===== src/rtl/dram_arb_pkg.sv =====
// Shared types for the DRAM user-port arbiter: FSM state encoding and
// the port-index width helper.
package dram_arb_pkg;

  typedef enum logic [2:0] {
    ST_ARB      = 3'd0,
    ST_ISSUE    = 3'd1,
    ST_WAIT_LOW = 3'd2,
    ST_WAIT_RD  = 3'd3,
    ST_WAIT_WR  = 3'd4
  } arb_state_e;

  function automatic int clog2(input int n);
    int r;
    r = 0;
    while ((1 << r) < n) r++;
    return r;
  endfunction

endpackage


===== src/rtl/dram_arbiter_if.sv =====
// Requester-side bus of the DRAM arbiter: packed per-port requests and the
// shared response path. The arbiter is the slave, the SoC masters the master.
interface dram_arbiter_if #(
  parameter int NUM_PORTS      = 2,
  parameter int APP_ADDR_WIDTH = 28,
  parameter int APP_DATA_WIDTH = 128,
  parameter int APP_MASK_WIDTH = 16
);
  logic [NUM_PORTS-1:0]                req_valid;
  logic [NUM_PORTS-1:0]                req_ready;
  logic [NUM_PORTS-1:0]                req_we;
  logic [NUM_PORTS*APP_ADDR_WIDTH-1:0] req_addr;
  logic [NUM_PORTS*APP_DATA_WIDTH-1:0] req_wdata;
  logic [NUM_PORTS*APP_MASK_WIDTH-1:0] req_mask;
  logic [NUM_PORTS-1:0]                rsp_valid;
  logic [APP_DATA_WIDTH-1:0]           rsp_rdata;

  modport master (
    output req_valid, req_we, req_addr, req_wdata, req_mask,
    input  req_ready, rsp_valid, rsp_rdata
  );

  modport slave (
    input  req_valid, req_we, req_addr, req_wdata, req_mask,
    output req_ready, rsp_valid, rsp_rdata
  );
endinterface


===== src/rtl/rr_arbiter.sv =====
// Combinational round-robin pick: the search starts one past the last
// granted port and wraps; the pointer register lives in the caller.
module rr_arbiter
  import dram_arb_pkg::*;
#(
  parameter int NUM_PORTS = 2
) (
  input  logic [NUM_PORTS-1:0]        req,
  input  logic [clog2(NUM_PORTS)-1:0] ptr,
  output logic [NUM_PORTS-1:0]        grant,
  output logic [clog2(NUM_PORTS)-1:0] grant_idx
);
  localparam int IDX_W = clog2(NUM_PORTS);
  typedef logic [IDX_W-1:0] idx_t;

  idx_t cand;

  // Walk from lowest to highest priority so the last hit (closest to ptr+1) wins.
  always_comb begin
    // NOTE: every output gets a default before the loop, so no path leaves a latch.
    grant     = '0;
    grant_idx = '0;
    cand      = '0;
    for (int k = NUM_PORTS; k >= 1; k--) begin
      cand = idx_t'((int'(ptr) + k) % NUM_PORTS);
      if (req[cand]) begin
        grant       = '0;
        grant[cand] = 1'b1;
        grant_idx   = cand;
      end
    end
  end

endmodule


===== src/rtl/dram_arbiter.sv =====
// Round-robin sharing of the DRAM controller user port: one single-beat
// command per grant, tracked to completion and routed back to its owner.
module dram_arbiter
  import dram_arb_pkg::*;
#(
  parameter int NUM_PORTS      = 2,
  parameter int APP_ADDR_WIDTH = 28,
  parameter int APP_DATA_WIDTH = 128,
  parameter int APP_MASK_WIDTH = 16
) (
  input  logic                      ui_clk,
  input  logic                      ui_rst_n,
  dram_arbiter_if.slave             bus,
  output logic                      dram_rd_en,
  output logic                      dram_wr_en,
  output logic [APP_ADDR_WIDTH-1:0] dram_addr,
  output logic [APP_DATA_WIDTH-1:0] dram_data,
  output logic [APP_MASK_WIDTH-1:0] dram_mask,
  input  logic                      dram_ready,
  input  logic [APP_DATA_WIDTH-1:0] dram_rdata,
  input  logic                      dram_rvalid,
  input  logic                      dram_calib_done
);
  localparam int IDX_W = clog2(NUM_PORTS);
  typedef logic [IDX_W-1:0] idx_t;

  arb_state_e                state;
  idx_t                      ptr;
  idx_t                      owner;
  idx_t                      grant_idx;
  logic [NUM_PORTS-1:0]      grant;
  logic [NUM_PORTS-1:0]      rsp_valid_q;
  logic [APP_DATA_WIDTH-1:0] rsp_rdata_q;
  logic                      cur_we;
  logic                      data_seen;
  logic                      arb_open;
  logic                      grant_fire;

  rr_arbiter #(.NUM_PORTS(NUM_PORTS)) u_rr (
    .req       (bus.req_valid),
    .ptr       (ptr),
    .grant     (grant),
    .grant_idx (grant_idx)
  );

  // Grants only while idle, calibrated and the controller is ready; reset forces it shut.
  assign arb_open      = ui_rst_n && (state == ST_ARB) && dram_calib_done && dram_ready;
  assign grant_fire    = arb_open && (|bus.req_valid);
  assign bus.req_ready = arb_open ? grant : '0;
  assign bus.rsp_valid = rsp_valid_q;
  assign bus.rsp_rdata = rsp_rdata_q;

  // NOTE: sequential state uses <= so every register samples pre-edge values together.
  always_ff @(posedge ui_clk or negedge ui_rst_n) begin
    if (!ui_rst_n) begin
      state       <= ST_ARB;
      ptr         <= idx_t'(NUM_PORTS - 1);
      owner       <= '0;
      cur_we      <= 1'b0;
      data_seen   <= 1'b0;
      dram_rd_en  <= 1'b0;
      dram_wr_en  <= 1'b0;
      dram_addr   <= '0;
      dram_data   <= '0;
      dram_mask   <= '0;
      rsp_valid_q <= '0;
      rsp_rdata_q <= '0;
    end else begin
      dram_rd_en  <= 1'b0;
      dram_wr_en  <= 1'b0;
      rsp_valid_q <= '0;
      unique case (state)
        ST_ARB: begin
          if (grant_fire) begin
            ptr        <= grant_idx;
            owner      <= grant_idx;
            cur_we     <= bus.req_we[grant_idx];
            dram_addr  <= bus.req_addr[int'(grant_idx)*APP_ADDR_WIDTH +: APP_ADDR_WIDTH];
            dram_data  <= bus.req_wdata[int'(grant_idx)*APP_DATA_WIDTH +: APP_DATA_WIDTH];
            dram_mask  <= bus.req_mask[int'(grant_idx)*APP_MASK_WIDTH +: APP_MASK_WIDTH];
            dram_rd_en <= ~bus.req_we[grant_idx];
            dram_wr_en <= bus.req_we[grant_idx];
            state      <= ST_ISSUE;
          end
        end
        ST_ISSUE: state <= ST_WAIT_LOW;
        ST_WAIT_LOW: begin
          if (!dram_ready) state <= cur_we ? ST_WAIT_WR : ST_WAIT_RD;
        end
        ST_WAIT_RD: begin
          if (dram_rvalid) begin
            rsp_rdata_q        <= dram_rdata;
            rsp_valid_q[owner] <= 1'b1;
            data_seen          <= 1'b1;
          end
          // data_seen is the registered flag, so a same-cycle rvalid+ready waits one cycle.
          if (dram_ready && data_seen) begin
            data_seen <= 1'b0;
            state     <= ST_ARB;
          end
        end
        ST_WAIT_WR: begin
          if (dram_ready) begin
            rsp_valid_q[owner] <= 1'b1;
            state              <= ST_ARB;
          end
        end
        default: state <= ST_ARB;
      endcase
    end
  end

endmodule


===== src/flat_wrapper.sv =====
// flat-port wrapper written by rule: the top's interface ports become plain ports
module dram_arbiter_flat import dram_arb_pkg::*;
#(
  parameter int NUM_PORTS      = 2,
  parameter int APP_ADDR_WIDTH = 28,
  parameter int APP_DATA_WIDTH = 128,
  parameter int APP_MASK_WIDTH = 16
)
  (ui_clk, ui_rst_n, dram_rd_en, dram_wr_en, dram_addr, dram_data, dram_mask, dram_ready, dram_rdata, dram_rvalid, dram_calib_done, bus_req_valid, bus_req_we, bus_req_addr, bus_req_wdata, bus_req_mask, bus_req_ready, bus_rsp_valid, bus_rsp_rdata);
  dram_arbiter_if #(.NUM_PORTS(NUM_PORTS), .APP_ADDR_WIDTH(APP_ADDR_WIDTH), .APP_DATA_WIDTH(APP_DATA_WIDTH), .APP_MASK_WIDTH(APP_MASK_WIDTH)) bus_i ();
  input  logic ui_clk;
  input  logic ui_rst_n;
  output logic dram_rd_en;
  output logic dram_wr_en;
  output logic [APP_ADDR_WIDTH-1:0] dram_addr;
  output logic [APP_DATA_WIDTH-1:0] dram_data;
  output logic [APP_MASK_WIDTH-1:0] dram_mask;
  input  logic dram_ready;
  input  logic [APP_DATA_WIDTH-1:0] dram_rdata;
  input  logic dram_rvalid;
  input  logic dram_calib_done;
  input wire logic [$bits(bus_i.req_valid)-1:0] bus_req_valid;
  input wire logic [$bits(bus_i.req_we)-1:0] bus_req_we;
  input wire logic [$bits(bus_i.req_addr)-1:0] bus_req_addr;
  input wire logic [$bits(bus_i.req_wdata)-1:0] bus_req_wdata;
  input wire logic [$bits(bus_i.req_mask)-1:0] bus_req_mask;
  output wire logic [$bits(bus_i.req_ready)-1:0] bus_req_ready;
  output wire logic [$bits(bus_i.rsp_valid)-1:0] bus_rsp_valid;
  output wire logic [$bits(bus_i.rsp_rdata)-1:0] bus_rsp_rdata;
  assign bus_i.req_valid = bus_req_valid;
  assign bus_i.req_we = bus_req_we;
  assign bus_i.req_addr = bus_req_addr;
  assign bus_i.req_wdata = bus_req_wdata;
  assign bus_i.req_mask = bus_req_mask;
  assign bus_req_ready = bus_i.req_ready;
  assign bus_rsp_valid = bus_i.rsp_valid;
  assign bus_rsp_rdata = bus_i.rsp_rdata;
  dram_arbiter #(.NUM_PORTS(NUM_PORTS), .APP_ADDR_WIDTH(APP_ADDR_WIDTH), .APP_DATA_WIDTH(APP_DATA_WIDTH), .APP_MASK_WIDTH(APP_MASK_WIDTH)) u_core (.ui_clk(ui_clk), .ui_rst_n(ui_rst_n), .bus(bus_i), .dram_rd_en(dram_rd_en), .dram_wr_en(dram_wr_en), .dram_addr(dram_addr), .dram_data(dram_data), .dram_mask(dram_mask), .dram_ready(dram_ready), .dram_rdata(dram_rdata), .dram_rvalid(dram_rvalid), .dram_calib_done(dram_calib_done));
endmodule

===== config.mk =====
export PLATFORM = ihp-sg13g2
export DESIGN_NAME = dram_arbiter_flat
export DESIGN_NICKNAME = d
export VERILOG_FILES = /design/src/rtl/dram_arb_pkg.sv /design/src/rtl/dram_arbiter_if.sv /design/src/rtl/rr_arbiter.sv /design/src/rtl/dram_arbiter.sv /design/src/flat_wrapper.sv
export SDC_FILE = /design/constraint.sdc
export NUM_CORES = 1
export LEC_CHECK = 0
export BUFFER_PORTS_ARGS = -buffer_cell sg13g2_buf_2
export CAP_MARGIN = 20
export CELL_PAD_IN_SITES_DETAIL_PLACEMENT = 1
export CELL_PAD_IN_SITES_GLOBAL_PLACEMENT = 2
export CORE_ASPECT_RATIO = 0.6
export CORE_MARGIN = 20
export CORE_UTILIZATION = 29
export CTS_CLUSTER_DIAMETER = 40
export DETAILED_ROUTE_END_ITERATION = 12
export GPL_ROUTABILITY_DRIVEN = 0
export HOLD_SLACK_MARGIN = 0.05
export PLACE_DENSITY_LB_ADDON = 0.1
export SYNTH_ARGS = -nofsm -noshare
export SYNTH_HDL_FRONTEND = slang
export SYNTH_HIERARCHICAL = 1
export SYNTH_SLANG_ARGS = --single-unit

===== constraint.sdc =====
create_clock -name ui_clk -period 1.1 [get_ports ui_clk]
set_input_delay 0.11 -clock ui_clk [delete_from_list [all_inputs] [get_ports ui_clk]]
set_output_delay 0.11 -clock ui_clk [all_outputs]
set_load 0.1 [all_outputs]

==> results.yml, run 1 <==
global_route:
  groute.usage.overall_pct: 9.860
  maximum_number_of_pins_on_one_net_before_global_route_repair: 17
  initial_antenna_violation_count: 0
  wire_length_of_the_first_global_routing_pass_um: 122800
  global_route_congestion_overflow_total: 0
  number_of_global_route_vias_before_repair: 13410
layout:
  final_common_cell: "sg13g2_buf_2"
  finalNetCount: 2657
  layout.cells.most_common_list: "sg13g2_buf_2, sg13g2_mux2_1, sg13g2_dfrbpq_1, sg13g2_dlygate4sd3_1, sg13g2_buf_16"
  drive_above_1_share_pct: 47.64
  layout_area_overhead_pct: 78.38
  diodes: 0
route:
  drt.antenna.violating_nets: 0
  drc_errors: 0
  detail_route.first_pass.iterations: 6
  drt_iter0_markers: 450
  vias: 11930
  detail_route.wl_per_cell_um: 40.46
  detail_route.wirelength_um: 89850
  routed_via_density: 5.371
worst_setup_path:
  critPathRequiredTime_ns: 0.99
  setup.worst_path.start_class: "register"
  endpoint_kind: "primary output"
  worstPathMaxFanout: 7
  critical_path_class: "register to primary output"
  arrival_ns: 1.06
clock_network:
  clkSinkCount: 311
  cts-buffers-inserted: 76
  cts_max_path_buffers: 3
  clk_pin_slew_ns: 0.02
  root_buffer: "sg13g2_buf_16"
  htreeDepth: 4
  clock_tree_from_tritoncts: "done"
  source_to_sink_clock_delay_at_the_later_pin_of_the_worst_skew_pair_ns: 0.32
placed_design:
  io_buffers: 786
  preCtsSetupSlack_ns: -0.3702
  dp.final_hpwl_um: 71690
sta:
  setup_total_negative_slack_ns: -5.844
  finalCriticalPeriod_ns: 1.175
  final.period_utilization_pct: 106.8
  fin_skew_ns: 0.01311
  final-max-slew-violation-count: 0
  worst_pin_slew_ns: 0.2547
  maxSlewHeadroom_pct: 89.84
  report.final.setup_viol: 232
  max_fanout_violation_count: 1
  setup_slack_ns: -0.07459
  max_freq_ghz: 0.8514
  rsz0062_at_grt: "true"
  final-hold-violation-count: 0
floorplanning:
  fp.dieH_um: 269.3
  design.portCount: 787
  tap-cell-count: 0
  die_w_um: 422.1
  dieArea_um2: 113600
  start_util_pct: 29.85
  floorplan.rows: 59
  core_area_um2: 85100
power:
  worst_ir_drop_vdd_mv: 22.86
  pwr_density_cell_nw_per_um2: 1619
  static-leakage-power_nw: 2863
  power.total_mw: 73.38
synthesis:
  synth_warnings: 5
  synth_seq_cells: 311
  synth.lib_cells_used.distinct: 23
  post_synth_instance_area_um2: 25400
  seq_area_frac_synth_pct: 59.98
  synth.net_count: 1361
  synth_area_per_cell_um2: 28.87
  postSynthCellCount: 880
run:
  max_cap_violations: 0
worst_hold_path:
  worst_hold_path_type: "input port to register"
run_status:
  violations: "fanout limit, setup timing"
  outcome: "complete, but fails checks"
[metal layers]
layer	track usage (%)	up-vias	wire length, µm
Metal5	0	-	0
Metal4	0.02953	0	854
Metal3	12.95	85	31850
Metal2	28.03	5771	57150
Metal1	-	6072	-
[metrics by stage]
| stage | util [%] | cell area, µm² | instances | hold slack [ns] |
|---|---|---|---|---|
| CTS | 51.67 | 43970 | 2194 | 0.05000 |
| global placement | 39.75 | 33830 | 1788 | 0.2576 |
| finish | 53.24 | 45310 | 2221 | 0.08820 |
| global route | 53.24 | 45310 | 2221 | 0.05184 |
| floorplan | - | 25420 | 880 | 0.1687 |
| detailed placement | 39.76 | 33840 | 1790 | 0.2568 |
[final cells by class]
class	count	area, µm²
fill	4969	39790
clock inverter	31	250.4
clock buffer	92	3999
sequential	311	15240
multi-input combinational	507	8981
timing repair buffer	1275	16810
inverter	5	29.03
[synthesized netlist by cell type (all sizes together)]
cell | n | area, µm²
a21o | 1 | 12.70
a21oi | 6 | 54.43
and2 | 4 | 36.29
and4 | 2 | 32.66
buf | 57 | 1183
dfrbpq | 311 | 15240
inv | 5 | 27.22
mux2 | 476 | 8637
nand2 | 1 | 7.258
nand2b | 5 | 50.80
nand3 | 1 | 9.072
nor2 | 1 | 7.258
nor2b | 4 | 39.92
nor3 | 3 | 27.22
nor4 | 1 | 21.77
o21ai | 1 | 9.072
or2 | 1 | 10.89
[sequential cells by signal, indices dropped and copies added, names as in the netlist]
name / flops
u_core/dram_addr: 28
u_core/bus.rsp_valid: 2
u_core/cur_we: 1
u_core/bus.rsp_rdata: 128
u_core/ptr: 1
u_core/data_seen: 1
u_core/owner: 1
u_core/dram_rd_en: 1
u_core/dram_mask: 16
u_core/dram_wr_en: 1
u_core/dram_data: 128
u_core/state: 3
[power breakdown]
group / internal (mW) / switching, mW
combinational: 9.13 / 23.2
sequential: 22.8 / 1.79
clock: 11.8 / 4.66
[critical path: stages (launching register included)]
cell             delay [ns]
sg13g2_dfrbpq_2        0.18
sg13g2_inv_2           0.03
sg13g2_a21oi_2         0.08
sg13g2_buf_8           0.10
sg13g2_buf_16          0.07
sg13g2_buf_16          0.07
sg13g2_and2_2          0.12
sg13g2_buf_16          0.09
[kinds of logic after synthesis]
family / after synthesis / synth area share (%)
simple gates: 23 / 0.9571
flops: 311 / 59.98
mux: 476 / 34.00
compound gates: 8 / 0.3000
buf+inv: 62 / 4.764
[path summary, 6_finish.rpt]
kind / from / endpoint / slack (ns) / cells past startpoint
max: u_core/ptr / bus_req_ready[1] / -0.07 / 7
min: dram_rvalid / u_core/data_seen / 0.09 / 4
max reg2reg: u_core/state[0] / u_core/dram_data[86] / -0.06 / 7
min reg2reg: u_core/owner / u_core/bus.rsp_valid[0] / 0.26 / 1
max in group asynchronous: ui_rst_n / u_core/dram_data[20] / 0.29 / 5
min in group asynchronous: ui_rst_n / u_core/dram_data[117] / 0.33 / 3
[timing repair]
action,in CTS,in global routing
setup buffers,22,32
gates resized for setup,121,90
endpoints found under the setup margin,276,300
endpoints found under the hold margin,198,1
pin swaps,6,5
hold buffers,261,1
(Power assumes the default switching activity.)
==> run 2, diff against run 1 <==
Settings changed: TNS_END_PERCENT from default to 50.
==> run 2 against run 1 <==
- sequential share of layout area up 2.9 points
- the run ends with setup timing unresolved
- non-clock buffer count down 99
- total power down 4.1%
- highest routed layer unchanged
- flip-flop and latch count unchanged
- core utilization down 4.2 points
==> results.yml, run 2 (same netlist as run 1, synthesis figures left out) <==
sta:
  final.period_utilization_pct: 106.3
  rsz0062_at_grt: "true"
  setup_slack_ns: -0.06957
  max_fanout_violation_count: 0
  fin_skew_ns: 0.006303
  worst_pin_slew_ns: 0.2537
  finalCriticalPeriod_ns: 1.170
  maxSlewHeadroom_pct: 89.88
  max_freq_ghz: 0.8550
  final-hold-violation-count: 0
  report.final.setup_viol: 209
  final-max-slew-violation-count: 0
route:
  drt.antenna.violating_nets: 0
  detail_route.wirelength_um: 86460
  drt_iter0_markers: 432
  detail_route.wl_per_cell_um: 41.19
  drc_errors: 0
  vias: 11420
  routed_via_density: 5.439
  detail_route.first_pass.iterations: 4
layout:
  final_common_cell: "sg13g2_buf_2"
  final.fill_count: 5192
  stdcell_count: 2099
  finalNetCount: 2544
  diodes: 0
  drive_above_1_share_pct: 48.64
  layout_area_overhead_pct: 64.38
  layout.cells.most_common_list: "sg13g2_buf_2, sg13g2_mux2_1, sg13g2_dfrbpq_1, sg13g2_dlygate4sd3_1, sg13g2_buf_16"
floorplanning:
  start_util_pct: 29.85
  dieArea_um2: 113600
  core_area_um2: 85100
  design.portCount: 787
  fp.dieH_um: 269.3
  floorplan.rows: 59
  die_w_um: 422.1
  tap-cell-count: 0
worst_setup_path:
  reg2reg_to: "u_core/bus.rsp_rdata[82]"
  setup.worst_path.start_class: "register"
  endpoint_kind: "register"
  reg2reg_from: "u_core/state[1]"
  critPathRequiredTime_ns: 1.26
  critical_path_class: "register to register"
  worst-r2r-cell-count: 7
  worstPathMaxFanout: 8
  worst-r2r-setup-slack_ns: -0.07
  arrival_ns: 1.33
power:
  power.total_mw: 70.37
  pwr_density_cell_nw_per_um2: 1685
  static-leakage-power_nw: 3000
  worst_ir_drop_vdd_mv: 47.04
clock_network:
  cts_max_path_buffers: 3
  root_buffer: "sg13g2_buf_16"
  clkSinkCount: 311
  clk_pin_slew_ns: 0.02
  cts-buffers-inserted: 62
  source_to_sink_clock_delay_at_the_later_pin_of_the_worst_skew_pair_ns: 0.28
  clock_tree_from_tritoncts: "done"
  htreeDepth: 3
run:
  max_cap_violations: 0
global_route:
  global_route_congestion_overflow_total: 0
  number_of_global_route_vias_before_repair: 13030
  maximum_number_of_pins_on_one_net_before_global_route_repair: 9
  groute.usage.overall_pct: 9.446
  initial_antenna_violation_count: 0
  wire_length_of_the_first_global_routing_pass_um: 117000
worst_hold_path:
  worst_hold_path.endpoint: "u_core/dram_data[82]"
  worst_hold_path_startpoint: "bus_req_wdata[82]"
  whs_path_cells: 3
  worst_hold_path_type: "input port to register"
run_status:
  outcome: "complete, but fails checks"
  violations: "setup timing"
placed_design:
  dp.final_hpwl_um: 71860
  dp.cells: 1793
  io_buffers: 786
==> run 2: timing repair <==
item                                    in CTS  in global routing
endpoints found under the setup margin     239                294
gates resized for setup                     70                 50
setup buffers                               10                 19
hold endpoints to repair                   155                  0
pin swaps                                    4                  4
hold buffers                               178                  0
==> run 2: how the worst max path moves through the flow <==
stage               startpoint                  endpoint  depth (start not counted)
2_1_floorplan  u_core/state[0]       u_core/dram_addr[0]                          7
3_3_place_gp          ui_rst_n      u_core/dram_data[98]                          6
3_5_place_dp          ui_rst_n       u_core/dram_addr[7]                          8
4_1_cts        u_core/state[0]      u_core/dram_data[45]                          8
5_1_grt        u_core/state[1]  u_core/bus.rsp_rdata[51]                          7
6_report       u_core/state[1]  u_core/bus.rsp_rdata[82]                          7
==> run 2: critical path: stages (launching register included) <==
cell and delay [ns]:
sg13g2_dfrbpq_1 0.18, sg13g2_buf_1 0.10, sg13g2_nor2b_2 0.12, sg13g2_nand3_1 0.15
sg13g2_buf_8 0.14, sg13g2_buf_4 0.11, sg13g2_buf_4 0.11, sg13g2_mux2_1 0.14
==> run 2: report_power, final <==
group	switching, mW	internal (mW)	total (mW)
logic	23.0	8.38	31.4
registers	1.80	22.8	24.6
clock network	4.20	10.2	14.4
==> run 2: stage by stage <==
step | area [µm²] | hold WS [ns] | setup slack [ns] | TNS, ns | util, %
2_1_floorplan | 25420 | 0.1687 | -0.01123 | -1.163 | -
3_3_place_gp | 33670 | 0.2564 | -0.2884 | -36.94 | 39.57
3_5_place_dp | 33690 | 0.2639 | -0.5119 | -42.70 | 39.58
4_1_cts | 40910 | 0.05033 | -0.08036 | -6.446 | 48.07
5_1_grt | 41750 | 0.06144 | -0.1288 | -22.84 | 49.06
6_report | 41750 | 0.1101 | -0.06957 | -6.993 | 49.06
==> run 2: layer usage <==
layer	routed length [µm]	vias up	track usage (%)	share of wire [%]
Metal1	-	5833	-	-
Metal2	54330	5516	26.41	63
Metal3	31460	68	12.76	36
Metal4	666	0	0.02215	0.77
Metal5	0	-	0	0
==> run 2: layout make-up <==
cell class / count / area, µm² / area share, %
clock buffers: 83 / 3482 / 8.339
repair buffers: 1176 / 13890 / 33.26
inverters: 5 / 32.66 / 0.07822
clock inverters: 17 / 139.7 / 0.3346
multi-input cells: 507 / 8974 / 21.49
flip-flops and latches: 311 / 15240 / 36.50
==> run 3, diff against run 2 <==
Settings changed: SKIP_LAST_GASP from default to 1.
==> run 3 against run 2 <==
- the run still ends with setup timing unresolved
- combinational power is essentially flat
- sequential power is essentially flat
- cell count shrank 0.14%
- non-clock buffer count shrank 3
- clock power is essentially flat
- worst setup slack lost 0.0037 ns
- sequential share of layout area grew 0.10 points
- wire length is essentially flat
==> results.yml, run 3 (same netlist as run 1, synthesis figures left out) <==
placed_design:
  dp.cells: 1793
  io_buffers: 786
  preCtsSetupSlack_ns: -0.5119
  dp.final_hpwl_um: 71860
worst_setup_path:
  setup.worst_path.start_class: "register"
  arrival_ns: 1.33
  critical_path.slowest_cell: "sg13g2_dfrbpq_1"
  cpPeakStageDelay_ns: 0.18
  critical_path.top_delay_family: "buffers and inverters"
  timing.critical_path.cells: "buf_1 > nor2b_2 > nand3_1 > buf_8 > buf_4 > buf_4 > mux2_1"
  critPathRequiredTime_ns: 1.26
  endpoint_kind: "register"
  timing.critical_path.mode_cell: "sg13g2_buf_4"
  worstPathMaxFanout: 8
  critPathBufInv: 4
  critical_path_class: "register to register"
route:
  routed_via_density: 5.434
  detail_route.wirelength_um: 86500
  vias: 11390
  drt_iter0_markers: 455
  drt.antenna.violating_nets: 0
  detail_route.wl_per_cell_um: 41.27
  drc_errors: 0
  detail_route.first_pass.iterations: 4
sta:
  finalCriticalPeriod_ns: 1.173
  final-hold-violation-count: 0
  maxSlewHeadroom_pct: 89.88
  max_freq_ghz: 0.8523
  setup_slack_ns: -0.07324
  max_fanout_violation_count: 0
  worst_pin_slew_ns: 0.2538
  final.period_utilization_pct: 106.7
  rsz0062_at_grt: "true"
  report.final.setup_viol: 226
  final-max-slew-violation-count: 0
  fin_skew_ns: 0.006663
layout:
  final_common_cell: "sg13g2_buf_2"
  layout_area_overhead_pct: 63.92
  diodes: 0
  layout.cells.most_common_list: "sg13g2_buf_2, sg13g2_mux2_1, sg13g2_dfrbpq_1, sg13g2_dlygate4sd3_1, sg13g2_buf_16"
  post-route-util_pct: 48.93
  finalNetCount: 2541
  stdcell_count: 2096
  drive_above_1_share_pct: 48.71
floorplanning:
  die_w_um: 422.1
  start_util_pct: 29.85
  fp.dieH_um: 269.3
  tap-cell-count: 0
  design.portCount: 787
  core_area_um2: 85100
  floorplan.rows: 59
  dieArea_um2: 113600
clock_network:
  source_to_sink_clock_delay_at_the_later_pin_of_the_worst_skew_pair_ns: 0.28
  clkSinkCount: 311
  cts_max_path_buffers: 3
  htreeDepth: 3
  clock_tree_from_tritoncts: "done"
  root_buffer: "sg13g2_buf_16"
  clk_pin_slew_ns: 0.02
  cts-buffers-inserted: 62
global_route:
  groute.usage.overall_pct: 9.442
  wire_length_of_the_first_global_routing_pass_um: 117000
  global_route_congestion_overflow_total: 0
  initial_antenna_violation_count: 0
  maximum_number_of_pins_on_one_net_before_global_route_repair: 9
  number_of_global_route_vias_before_repair: 13030
run_status:
  outcome: "complete, but fails checks"
  violations: "setup timing"
power:
  power.total_mw: 70.30
  static-leakage-power_nw: 3005
  worst_ir_drop_vdd_mv: 24.31
  pwr_density_cell_nw_per_um2: 1688
run:
  max_cap_violations: 0
worst_hold_path:
  worst_hold_path_type: "input port to register"
==> run 3: where the power goes <==
group / internal (mW) / switching (mW)
clock: 10.2 / 4.21
combinational: 8.32 / 23.0
sequential: 22.8 / 1.80
total: 41.3 / 29.0
==> run 3: per-stage QoR <==
stage                     area (µm²)  TNS, ns  hold slack [ns]
after floorplan                25420   -1.163           0.1687
after global placement         33670   -36.94           0.2564
after detailed placement       33690   -42.70           0.2639
after CTS                      40760   -6.969          0.05041
after global routing           41640   -24.41          0.06149
final                          41640   -7.688           0.1117
==> run 3: routing by layer <==
layer	wire (µm)	part of all wire, %	track usage [%]	vias to the layer above
Metal5	0	0	0	-
Metal4	638	0.74	0.02215	0
Metal3	31400	36	12.75	64
Metal2	54460	63	26.40	5497
Metal1	-	-	-	5828
==> run 3: worst min-delay path: cells and delay by family <==
family   cells  cell delay (ns)
mux          2             0.17
buf+inv      1             0.05
==> run 3: worst paths after layout <==
path	startpoint	endpoint	slack (ns)	depth (start not counted)
setup reg to reg	u_core/state[1]	u_core/bus.rsp_rdata[82]	-0.07	7
min in group asynchronous	ui_rst_n	u_core/dram_data[71]	0.15	2
hold / removal	bus_req_wdata[211]	u_core/dram_data[83]	0.11	3
hold reg to reg	u_core/owner	u_core/bus.rsp_valid[0]	0.26	1
setup / recovery	u_core/state[1]	u_core/bus.rsp_rdata[82]	-0.07	7
max in group asynchronous	ui_rst_n	u_core/dram_data[28]	0.27	5
==> run 3: cell type report <==
cell class                      count  area (µm²)
Timing Repair Buffer             1173       13770
Multi-Input combinational cell    507        8976
Clock buffer                       83        3482
Fill cell                        5197       43470
Clock inverter                     17       139.7
Inverter                            5       32.66
Sequential cell                   311       15240
==> run 3: timing repair <==
action,4_1_cts,5_1_grt
setup buffers,10,16
setup endpoints to repair,239,295
hold buffers,178,0
pin swaps,4,3
endpoints found under the hold margin,155,0
gates resized for setup,54,55
